File: src/rtl/apb_pkg.sv
// Shared APB definitions: master FSM states and the calculator slave register map.
package apb_pkg;

  typedef enum logic [1:0] {
    IDLE,
    SETUP,
    ACCESS
  } apb_state_t;

  // Calculator slave register offsets
  localparam logic [31:0] ADDR_OPERAND1 = 32'h0;
  localparam logic [31:0] ADDR_OPERAND2 = 32'h4;
  localparam logic [31:0] ADDR_CONTROL  = 32'h8;
  localparam logic [31:0] ADDR_RESULT   = 32'hC;

  // Calculator control encodings
  localparam logic [1:0] CTRL_AND = 2'b01;
  localparam logic [1:0] CTRL_OR  = 2'b10;
  localparam logic [1:0] CTRL_XOR = 2'b11;

endpackage

File: src/rtl/apb_master.sv
// APB requester: one command in, one APB transfer out, one response pulse back.
// A bounded wait on PREADY aborts stuck transfers with a timeout response.
module apb_master
  import apb_pkg::*;
#(
  parameter int unsigned TIMEOUT_CYCLES = 16
) (
  input  logic        PCLK,
  input  logic        PRESET,
  input  logic        cmd_valid,
  output logic        cmd_ready,
  input  logic        cmd_write,
  input  logic [31:0] cmd_addr,
  input  logic [31:0] cmd_wdata,
  output logic        rsp_valid,
  output logic [31:0] rsp_rdata,
  output logic        rsp_err,
  output logic        rsp_timeout,
  output logic        PSEL,
  output logic        PENABLE,
  output logic        PWRITE,
  output logic [31:0] PADDR,
  output logic [31:0] PWDATA,
  input  logic [31:0] PRDATA,
  input  logic        PREADY,
  input  logic        PSLVERR
);

  localparam int unsigned CntW = $clog2(TIMEOUT_CYCLES + 1);
  localparam logic [CntW-1:0] CntMax  = CntW'(TIMEOUT_CYCLES);
  localparam logic [CntW-1:0] CntLast = CntW'(TIMEOUT_CYCLES - 1);

  apb_state_t      state_q, state_d;
  logic [CntW-1:0] cnt_q, cnt_d;
  logic            psel_q, psel_d;
  logic            penable_q, penable_d;
  logic            pwrite_q, pwrite_d;
  logic [31:0]     paddr_q, paddr_d;
  logic [31:0]     pwdata_q, pwdata_d;
  logic            rsp_valid_q, rsp_valid_d;
  logic [31:0]     rsp_rdata_q, rsp_rdata_d;
  logic            rsp_err_q, rsp_err_d;
  logic            rsp_timeout_q, rsp_timeout_d;

  // Next-state, bus phase and response decode
  always_comb begin
    state_d       = state_q;
    cnt_d         = cnt_q;
    psel_d        = psel_q;
    penable_d     = penable_q;
    pwrite_d      = pwrite_q;
    paddr_d       = paddr_q;
    pwdata_d      = pwdata_q;
    rsp_valid_d   = 1'b0;
    rsp_rdata_d   = rsp_rdata_q;
    rsp_err_d     = rsp_err_q;
    rsp_timeout_d = rsp_timeout_q;
    unique case (state_q)
      IDLE: begin
        if (cmd_valid) begin
          pwrite_d  = cmd_write;
          paddr_d   = cmd_addr;
          pwdata_d  = cmd_wdata;
          psel_d    = 1'b1;
          penable_d = 1'b0;
          state_d   = SETUP;
        end
      end
      SETUP: begin
        penable_d = 1'b1;
        cnt_d     = '0;
        state_d   = ACCESS;
      end
      ACCESS: begin
        if (PREADY) begin
          psel_d        = 1'b0;
          penable_d     = 1'b0;
          rsp_valid_d   = 1'b1;
          rsp_rdata_d   = pwrite_q ? 32'h0 : PRDATA;
          rsp_err_d     = PSLVERR;
          rsp_timeout_d = 1'b0;
          state_d       = IDLE;
        end else begin
          if (cnt_q != CntMax) begin
            cnt_d = cnt_q + CntW'(1);
          end
          // This edge completes the TIMEOUT_CYCLES-th ACCESS cycle without PREADY
          if (cnt_q >= CntLast) begin
            psel_d        = 1'b0;
            penable_d     = 1'b0;
            rsp_valid_d   = 1'b1;
            rsp_rdata_d   = 32'h0;
            rsp_err_d     = 1'b1;
            rsp_timeout_d = 1'b1;
            state_d       = IDLE;
          end
        end
      end
      default: state_d = IDLE;
    endcase
  end

  // State and registered outputs, cleared asynchronously by PRESET
  always_ff @(posedge PCLK or posedge PRESET) begin
    if (PRESET) begin
      state_q       <= IDLE;
      cnt_q         <= '0;
      psel_q        <= 1'b0;
      penable_q     <= 1'b0;
      pwrite_q      <= 1'b0;
      paddr_q       <= 32'h0;
      pwdata_q      <= 32'h0;
      rsp_valid_q   <= 1'b0;
      rsp_rdata_q   <= 32'h0;
      rsp_err_q     <= 1'b0;
      rsp_timeout_q <= 1'b0;
    end else begin
      state_q       <= state_d;
      cnt_q         <= cnt_d;
      psel_q        <= psel_d;
      penable_q     <= penable_d;
      pwrite_q      <= pwrite_d;
      paddr_q       <= paddr_d;
      pwdata_q      <= pwdata_d;
      rsp_valid_q   <= rsp_valid_d;
      rsp_rdata_q   <= rsp_rdata_d;
      rsp_err_q     <= rsp_err_d;
      rsp_timeout_q <= rsp_timeout_d;
    end
  end

  assign cmd_ready   = (state_q == IDLE);
  assign PSEL        = psel_q;
  assign PENABLE     = penable_q;
  assign PWRITE      = pwrite_q;
  assign PADDR       = paddr_q;
  assign PWDATA      = pwdata_q;
  assign rsp_valid   = rsp_valid_q;
  assign rsp_rdata   = rsp_rdata_q;
  assign rsp_err     = rsp_err_q;
  assign rsp_timeout = rsp_timeout_q;

endmodule

File: config.mk
export PLATFORM = ihp-sg13g2
export DESIGN_NAME = apb_master
export DESIGN_NICKNAME = d
export VERILOG_FILES = /design/src/rtl/apb_pkg.sv /design/src/rtl/apb_master.sv
export SDC_FILE = /design/constraint.sdc
export NUM_CORES = 1
export LEC_CHECK = 0
export BUFFER_PORTS_ARGS = -buffer_cell sg13g2_buf_2
export CAP_MARGIN = 20
export CORE_MARGIN = 25
export CORE_UTILIZATION = 52
export DETAILED_ROUTE_END_ITERATION = 10
export GPL_ROUTABILITY_DRIVEN = 0
export GPL_TIMING_DRIVEN = 0
export PLACE_DENSITY_LB_ADDON = 0.1
export RECOVER_POWER = 100
export SYNTH_ARGS = -nofsm -noshare
export SYNTH_HDL_FRONTEND = slang
export SYNTH_SLANG_ARGS = --single-unit
File: constraint.sdc
create_clock -name PCLK -period 5.65 [get_ports PCLK]
set_input_delay 1.13 -clock PCLK [delete_from_list [all_inputs] [get_ports PCLK]]
set_output_delay 1.13 -clock PCLK [all_outputs]
set_load 0.01 [all_outputs]
==> impl_metrics.json, run 1 <==
{
  "die_w_um": 174,
  "maxSlewHeadroom_pct": 89.8,
  "synth_area_um2": 7980,
  "die_h_um": 174,
  "hp-class": "reg -> reg",
  "ff_latch_area_um2": 5340,
  "max-cap-violations": 0,
  "start_kind": "flop",
  "via_count": 3208,
  "drv_fanout": 1,
  "dp.final_hpwl_mm": 15.7,
  "fin_skew_ps": 3.31,
  "drtIter0Drc": 144,
  "area_growth_pct": 27.8,
  "grtUsagemetal4_pct": 0,
  "grt_pass1_vias": 3551,
  "row_count": 32,
  "pin_count": 205,
  "rsz0062_at_grt": "no",
  "mappedNetlistNets": 445,
  "vdd_drop_max_mv": 3.85,
  "core_region_area_um2": 14900,
  "synth_common_cells": "dfrbpq_1, mux2_1, inv_1, o21ai_1, nand2_1",
  "cts.sinks": 109,
  "cp-end-kind": "output pin",
  "post-synth-top-count-cell": "dfrbpq_1",
  "final_hold_viol_count": 0,
  "synthCells": 343,
  "multi_input_area_um2": 2170,
  "required_ps": 4520,
  "route.detailed.drc": 0,
  "synth_warnings": 1,
  "outcome": "finished, violations left",
  "cp.arrival_ps": 930,
  "ant_nets": 0,
  "postCtsHoldBufs": 0,
  "synth_ff_type": "dfrbpq_1",
  "path_class": "reg -> out",
  "nWellTaps": 0,
  "routed_wl_mm": 18.5,
  "antenna_cells": 0,
  "synth_area_leaders": "dfrbpq_1, mux2_1, o21ai_1, nand2_1, inv_1",
  "cts_tree": "done",
  "antenna_found_initial": 0,
  "violations": "fanout limit",
  "cts_made_buffers": 17,
  "clkLatencyLatePin_ps": 340,
  "yosysSeqAreaShare_pct": 66.9,
  "io_buffers": 204,
  "fill_cells": 748,
  "period_needed_ps": 2060,
  "postCtsSetupBuffers": 0,
  "gr-total-overflow": 0,
  "setup_viol": 0,
  "max_slew.worst_pin.slew_ps": 255,
  "synth_cell_types": 26,
  "grt_max_degree": 17,
  "wire_per_inst_um": 30.6,
  "dieArea_um2": 30200,
  "grt.busiest_layer": "Metal2",
  "cts_root_buffer": "buf_4",
  "htree_levels": 4,
  "synth_top_area_cell": "dfrbpq_1",
  "slew_violations": 0,
  "yosysTopAreaCellShare_pct": 66.9,
  "ys_ff_latch": 109,
  "drt-pass1-iter-count": 4,
  "power.leakage_nw": 353,
  "metal2_usage_pct": 19.0,
  "detail_route.vias_per_cell": 5.32,
  "clockBufferDepth": 2,
  "metal3_usage_pct": 14.0,
  "grt_first_pass_wirelength_mm": 26.7,
  "tns_ps": 0,
  "cts_resized": 0,
  "power_density_nw_per_um2": 265,
  "cts.clk_slew.worst_paths_ps": 40,
  "dpl_cell_area_um2": 10100,
  "fin_crit_sh_pct": 36.5,
  "synth_area_per_cell_um2": 23.3,
  "grt_usage_pct": 8.12,
  "cp_max_fo": 8,
  "finalInstanceArea_um2": 10200,
  "drive_above_1_share_pct": 19.7,
  "layout.nets": 704,
  "initial_utilization_pct": 53.5,
  "fmax_mhz": 484
}
-- power breakdown --
part / internal [W] / switching [W] / total [W]
clock network: 0.000215 / 0.000171 / 0.000387
registers: 0.00152 / 0.000109 / 0.00163
logic: 0.000338 / 0.000349 / 0.000687
total: 0.00207 / 0.000629 / 0.00270
-- path summary, 6_finish.rpt --
kind,slack [ps],start,depth (start not counted),to
setup reg to reg,3950,state_q[0]$_DFFE_PP0P_,9,PWDATA[6]$_DFFE_PP0P_
setup / recovery,3590,state_q[0]$_DFFE_PP0P_,4,cmd_ready
max in group asynchronous,3820,PRESET,6,PADDR[13]$_DFFE_PP0P_
min in group asynchronous,1290,PRESET,4,PWDATA[26]$_DFFE_PP0P_
hold reg to reg,290,rsp_err$_DFFE_PP0P_,2,rsp_err$_DFFE_PP0P_
hold / removal,290,rsp_err$_DFFE_PP0P_,2,rsp_err$_DFFE_PP0P_
-- final cells by class --
cell class                 instances  share of cell area, %
buffer                            16                   1.37
inverter                          40                   2.13
clock buffer                      17                   3.84
sequential                       109                   52.4
clock inverter                     3                  0.160
multi-input combinational        178                   21.3
timing repair buffer             240                   18.9
-- placed cells by master (no fill, tap or decap) --
| cell | Yosys | routed |
|---|---|---|
| nand2b_1 | 4 | 4 |
| a21oi_1 | 6 | 6 |
| buf_2 | 6 | 100 |
| mux2_1 | 65 | 65 |
| buf_8 | 6 | 17 |
| o21ai_1 | 39 | 39 |
| buf_1 | 2 | 154 |
| and4_1 | 1 | 1 |
| nand3b_1 | 2 | 2 |
| buf_4 | 2 | 2 |
| and2_1 | 1 | 1 |
| nor2_1 | 4 | 6 |
| inv_1 | 39 | 43 |
| or3_1 | 1 | 1 |
| nand2_1 | 35 | 36 |
| dfrbpq_1 | 109 | 109 |
| nor2b_1 | 3 | 3 |
| and3_1 | 1 | 1 |
| or4_1 | 1 | 1 |
| a21o_1 | 2 | 2 |
| nor4_1 | 2 | 2 |
| nor3_1 | 5 | 5 |
| a22oi_1 | 3 | 3 |
-- stage by stage --
stage	hold slack, ps	cells	setup WS [ps]	utilization (%)	power (W)
floorplan	288	343	2440	-	0.00204
global placement	275	547	1760	65.9	0.00241
detailed placement	286	583	3300	67.6	0.00244
CTS	298	603	3570	70.4	0.00283
global route	314	603	3510	68.3	0.00285
finish	291	603	3590	68.3	0.00270
-- metal layers --
layer / routed length [um] / vias up / part of all wire (%)
Metal2: 9400 / 1438 / 51
Metal4: 83 / 0 / 0.45
Metal5: 0 / - / 0
Metal1: - / 1747 / -
Metal3: 8990 / 23 / 49
-- critical path, stage by stage (launching register included) --
cell and delay [ps]:
dfrbpq_1 170, buf_4 70, buf_1 140, nor2_1 110, buf_2 110
-- registers in the layout, summed over array words and instances (netlist names) --
| register | count |
|---|---|
| rsp_err | 1 |
| PSEL | 1 |
| rsp_timeout | 1 |
| state_q | 2 |
| PWRITE | 1 |
| rsp_rdata | 32 |
| PENABLE | 1 |
| PADDR | 32 |
| cnt_q | 5 |
| rsp_valid | 1 |
| PWDATA | 32 |
-- cell families after synthesis --
family,after synthesis,share of synthesized area [%]
muxes,65,14.8
and+or+nand+nor,63,6.71
AOI/OAI and AO/OA,50,5.84
DFF,109,66.9
buffers and inverters,56,5.75
(Power assumes the default switching activity.)
==> run 2: changes to the inputs <==
ABC_AREA = 1   (was not set)
CORE_UTILIZATION = 45   (was 52)
clock period = 1.8 ns   (was 5.65 ns; I/O delays follow)
==> impl_metrics.json, run 2 <==
{
  "hold_start": "PRDATA[30]",
  "violations": "fanout limit",
  "final_hold_viol_count": 0,
  "clkLatencyLatePin_ps": 340,
  "power_density_nw_per_um2": 829,
  "drv_fanout": 1,
  "max_slew.worst_pin.slew_ps": 345,
  "post-synth-top-count-cell": "dfrbpq_1",
  "area_growth_pct": 26.1,
  "final_common_cell": "buf_1",
  "antenna_found_initial": 0,
  "postCtsHoldBufs": 0,
  "dp.cells": 601,
  "synth_top_area_cell": "dfrbpq_1",
  "drtIter0Drc": 173,
  "grt_usage_pct": 7.85,
  "outcome": "finished, violations left",
  "rsz0062_at_grt": "no",
  "period_needed_ps": 1550,
  "grt_pass1_vias": 3871,
  "cts_resized": 0,
  "route.detailed.drc": 0,
  "cp-end-kind": "flop",
  "max-cap-violations": 0,
  "cts_made_buffers": 17,
  "metal2_length_mm": 10.5,
  "io_buffers": 203,
  "gr-total-overflow": 0,
  "wl_metal4_um": 133,
  "maxSlewHeadroom_pct": 86.2,
  "grt_first_pass_wirelength_mm": 29.4,
  "final_cell_mix": "buf_1, dfrbpq_1, buf_2",
  "fmax_mhz": 647,
  "vdd_drop_max_mv": 18.4,
  "dieArea_um2": 35000,
  "drive_above_1_share_pct": 26.6,
  "synth_area_um2": 8460,
  "r2r-start": "cnt_q[0]$_DFFE_PP0P_",
  "detail_route.vias_per_cell": 5.57,
  "dp.final_hpwl_mm": 17.3,
  "synth_cell_types": 24,
  "path_class": "reg -> reg",
  "fin_skew_ps": 5.98,
  "utilization_pct": 59.1,
  "routed_wl_mm": 20.6,
  "die_h_um": 187,
  "core_region_area_um2": 18000,
  "path_common_cell": "nand2_2",
  "via_count": 3460,
  "row_count": 35,
  "drt-pass1-iter-count": 6,
  "setup_viol": 0,
  "synthCells": 358,
  "pin_count": 205,
  "fin_crit_sh_pct": 85.9,
  "start_kind": "flop",
  "cts.sinks": 109,
  "mappedNetlistNets": 460,
  "clockBufferDepth": 2,
  "yosysTopAreaCellShare_pct": 63.1,
  "cp.arrival_ps": 1760,
  "cts_root_buffer": "buf_4",
  "grt_max_degree": 17,
  "slew_violations": 0,
  "yosysSeqAreaShare_pct": 63.1,
  "critical-path-max-stage-delay_ps": 280,
  "layout.nets": 722,
  "cp_max_fo": 8,
  "startpoint": "cnt_q[0]$_DFFE_PP0P_",
  "cts_tree": "done",
  "cts.clk_slew.worst_paths_ps": 40,
  "cpMaxStageDelayCell": "buf_1",
  "r2r_slack_ps": 250,
  "synth_common_cells": "dfrbpq_1, nand2_2, mux2_1",
  "postCtsSetupBuffers": 0,
  "wire_per_inst_um": 33.2,
  "hp-class": "in -> reg",
  "initial_utilization_pct": 46.9,
  "final_cells": 621,
  "cp_cell_sequence": "nand2_2, nor2b_1, nand2_2, nand3_1, nand2_1, buf_8, buf_1, buf_16, buf_1, nand2_1, nand2_2",
  "metal3_length_mm": 9.98,
  "synth_ff_type": "dfrbpq_1",
  "die_w_um": 187,
  "synth_area_leaders": "dfrbpq_1, mux2_1, nand2_2, nand4_1, nand2_1",
  "ant_nets": 0,
  "nWellTaps": 0,
  "antenna_cells": 0,
  "required_ps": 2010,
  "power.leakage_nw": 523,
  "htree_levels": 4,
  "synth_area_per_cell_um2": 23.6,
  "synth_warnings": 1,
  "ys_ff_latch": 109,
  "fill_cells": 986
}
==> run 2: cell types whose count changed after synthesis, moves of 4 or more <==
cell / delta
a21oi_1: -5
nand2_2: +64
nand4_1: +32
nand3_1: +9
nand2_1: -14
o21ai_1: -37
buf_8: -4
inv_1: -29
dlygate4sd1_1: +4
nor2_1: +5
==> run 2: logic make-up (layout without fill, tap and decap cells) <==
group / after synthesis / count (layout) / share of synthesized area, %
buffers and inverters: 37 / 300 / 5.69
flip-flops: 109 / 109 / 63.1
multiplexers: 64 / 64 / 13.7
AND/OR/NAND/NOR: 144 / 144 / 16.9
AO/OA/AOI/OAI: 4 / 4 / 0.493
==> run 2: final timing paths <==
check,end,depth (start not counted)
max,rsp_rdata[1]$_DFFE_PP0P_,11
min,rsp_rdata[30]$_DFFE_PP0P_,3
max reg2reg,rsp_rdata[1]$_DFFE_PP0P_,11
min reg2reg,rsp_err$_DFFE_PP0P_,2
max in group asynchronous,PWDATA[31]$_DFFE_PP0P_,6
min in group asynchronous,PADDR[5]$_DFFE_PP0P_,4
==> run 2: worst max-delay path: cells and delay by family, from the launching register on <==
kind,cells,cell delay (ps)
flops,1,210
buf+inv,4,710
simple gates,7,510
==> run 2: area by class of cell <==
type | instances | area, um2 | area share [%]
Clock inverter | 3 | 16.3 | 0.153
Timing Repair Buffer | 243 | 1950 | 18.2
Inverter | 15 | 98.0 | 0.919
Sequential cell | 109 | 5340 | 50.1
Multi-Input combinational cell | 212 | 2520 | 23.6
Buffer | 22 | 356 | 3.33
Clock buffer | 17 | 392 | 3.67
==> run 2: power breakdown <==
| group | switching [W] | internal [W] | total [W] |
|---|---|---|---|
| Clock | 0.000573 | 0.000676 | 0.00125 |
| Combinational | 0.00129 | 0.00118 | 0.00247 |
| Sequential | 0.000336 | 0.00478 | 0.00512 |
| Total | 0.00220 | 0.00664 | 0.00884 |
==> run 2: metrics by stage <==
stage               hold WS, ps  power [W]  TNS [ps]  setup slack, ps  instance area [um2]
detailed placement          275    0.00802         0             82.0                10600
CTS                         182    0.00929         0              219                11000
floorplan                   290    0.00662         0              278                 8460
global route                168    0.00932         0             86.0                10700
finish                      200    0.00884         0              253                10700
global placement            275    0.00789    -16190             -162                10300
==> run 2: metal layers <==
layer | vias to the layer above | GRT usage [%] | share of wire [%]
Metal1 | 1839 | - | -
Metal4 | 0 | 0 | 0.65
Metal3 | 24 | 13.5 | 48
Metal2 | 1597 | 18.4 | 51
Metal5 | - | 0 | 0
==> run 3: changes to the inputs <==
GPL_TIMING_DRIVEN = not set   (was 0)
==> impl_metrics.json, run 3 (synthesis results as in run 2) <==
{
  "detail_route.vias_per_cell": 5.41,
  "r2r_end": "rsp_rdata[9]$_DFFE_PP0P_",
  "dp.final_hpwl_mm": 16.6,
  "route.detailed.drc": 0,
  "fin_crit_sh_pct": 75.4,
  "hold_end": "rsp_rdata[29]$_DFFE_PP0P_",
  "metal2_usage_pct": 17.4,
  "postCtsSetupBuffers": 0,
  "dpl_cell_area_um2": 10300,
  "holdWs_ps": 204,
  "htree_levels": 4,
  "drv_fanout": 1,
  "setup_viol": 0,
  "cp.arrival_ps": 1570,
  "finalInstanceArea_um2": 10400,
  "required_ps": 2010,
  "pin_count": 205,
  "max-cap-violations": 0,
  "metal3_usage_pct": 13.1,
  "final_cell_mix": "buf_1, dfrbpq_1, buf_2",
  "period_needed_ps": 1360,
  "drtIter0Drc": 175,
  "max_slew.worst_pin.slew_ps": 236,
  "ant_nets": 0,
  "nWellTaps": 0,
  "postCtsHoldBufs": 0,
  "clkLatencyLatePin_ps": 330,
  "dieArea_um2": 35000,
  "grt.busiest_layer": "Metal2",
  "whs_path_depth": 3,
  "die_h_um": 187,
  "gr-total-overflow": 0,
  "final_common_cell": "buf_1",
  "power.leakage_nw": 537,
  "vdd_drop_max_mv": 10.3,
  "final_cells": 615,
  "row_count": 35,
  "cts.sinks": 109,
  "hold_start": "PRDATA[29]",
  "grt_pass1_vias": 3834,
  "layout.nets": 716,
  "cp-end-kind": "flop",
  "initial_utilization_pct": 46.9,
  "antenna_found_initial": 0,
  "cts_root_buffer": "buf_4",
  "via_count": 3330,
  "drt-pass1-iter-count": 5,
  "fill_cells": 980,
  "core_region_area_um2": 18000,
  "antenna_cells": 0,
  "grtUsagemetal4_pct": 0,
  "io_buffers": 204,
  "drive_above_1_share_pct": 26.2,
  "grt_max_degree": 17,
  "cts_tree": "done",
  "power_density_nw_per_um2": 831,
  "area_growth_pct": 23.5,
  "hp-class": "in -> reg",
  "dp.cells": 595,
  "outcome": "finished, violations left",
  "r2r-start": "state_q[0]$_DFFE_PP0P_",
  "grt_first_pass_wirelength_mm": 28.5,
  "maxSlewHeadroom_pct": 90.6,
  "cts.clk_slew.worst_paths_ps": 40,
  "tns_ps": 0,
  "violations": "fanout limit",
  "rsz0062_at_grt": "no",
  "rr_worst_depth": 8,
  "fmax_mhz": 737,
  "wire_per_inst_um": 31.8,
  "cts_made_buffers": 17,
  "fin_skew_ps": 3.96,
  "r2r_slack_ps": 440,
  "finalPower_w": 0.00868,
  "grt_usage_pct": 7.51,
  "die_w_um": 187,
  "slew_violations": 0,
  "cts_resized": 0,
  "path_class": "reg -> reg",
  "final_hold_viol_count": 0,
  "cp_max_fo": 8,
  "start_kind": "flop",
  "routed_wl_mm": 19.6,
  "clockBufferDepth": 2
}
run 3: cell count changes in the layout (fill, tap and decap cells not counted), sizes merged:
cell | previous run | this run
buf | 277 | 276
dlygate4sd1 | 4 | 0
dlygate4sd2 | 1 | 0
run 3: worst max-delay path by stage:
stage                           startpoint  slack (ps)                  endpoint  depth (start not counted)
finish              state_q[0]$_DFFE_PP0P_         440  rsp_rdata[9]$_DFFE_PP0P_                          8
global placement                 cmd_valid         530     PADDR[14]$_DFFE_PP0P_                          5
global route        state_q[0]$_DFFE_PP0P_         260  rsp_rdata[9]$_DFFE_PP0P_                          8
floorplan                           PRESET         280      PADDR[0]$_DFFE_PP0P_                          1
detailed placement                  PREADY         480       PENABLE$_DFFE_PP0P_                          7
CTS                 state_q[0]$_DFFE_PP0P_         530  rsp_rdata[9]$_DFFE_PP0P_                          8
run 3: cell type report:
| cell class | instances | area, um2 | area share (%) |
|---|---|---|---|
| Multi-Input combinational cell | 212 | 2540 | 24.3 |
| Inverter | 15 | 96.2 | 0.921 |
| Clock inverter | 3 | 16.3 | 0.156 |
| Clock buffer | 17 | 392 | 3.75 |
| Sequential cell | 109 | 5340 | 51.1 |
| Timing Repair Buffer | 259 | 2060 | 19.8 |
run 3: critical path: stages, from the launching register on:
cell and delay, ps:
dfrbpq_1 190, inv_1 50, nand2_1 180, inv_1 80
buf_1 170, buf_1 180, buf_1 160, nand4_1 170
nand2_2 60
run 3: routing by layer:
metal	vias up	wire, um
Metal5	-	0
Metal1	1815	-
Metal3	26	9720
Metal4	0	154
Metal2	1489	9720
run 3: stage by stage:
| step | util [%] | setup slack (ps) |
|---|---|---|
| floorplan | - | 278 |
| global placement | 57.3 | 528 |
| detailed placement | 57.3 | 478 |
| CTS | 59.6 | 527 |
| global route | 57.9 | 262 |
| finish | 57.9 | 442 |
run 3: report_power, final:
part	internal, W	total [W]	switching, W
clock network	0.000676	0.00124	0.000560
registers	0.00478	0.00513	0.000350
logic	0.00109	0.00231	0.00123
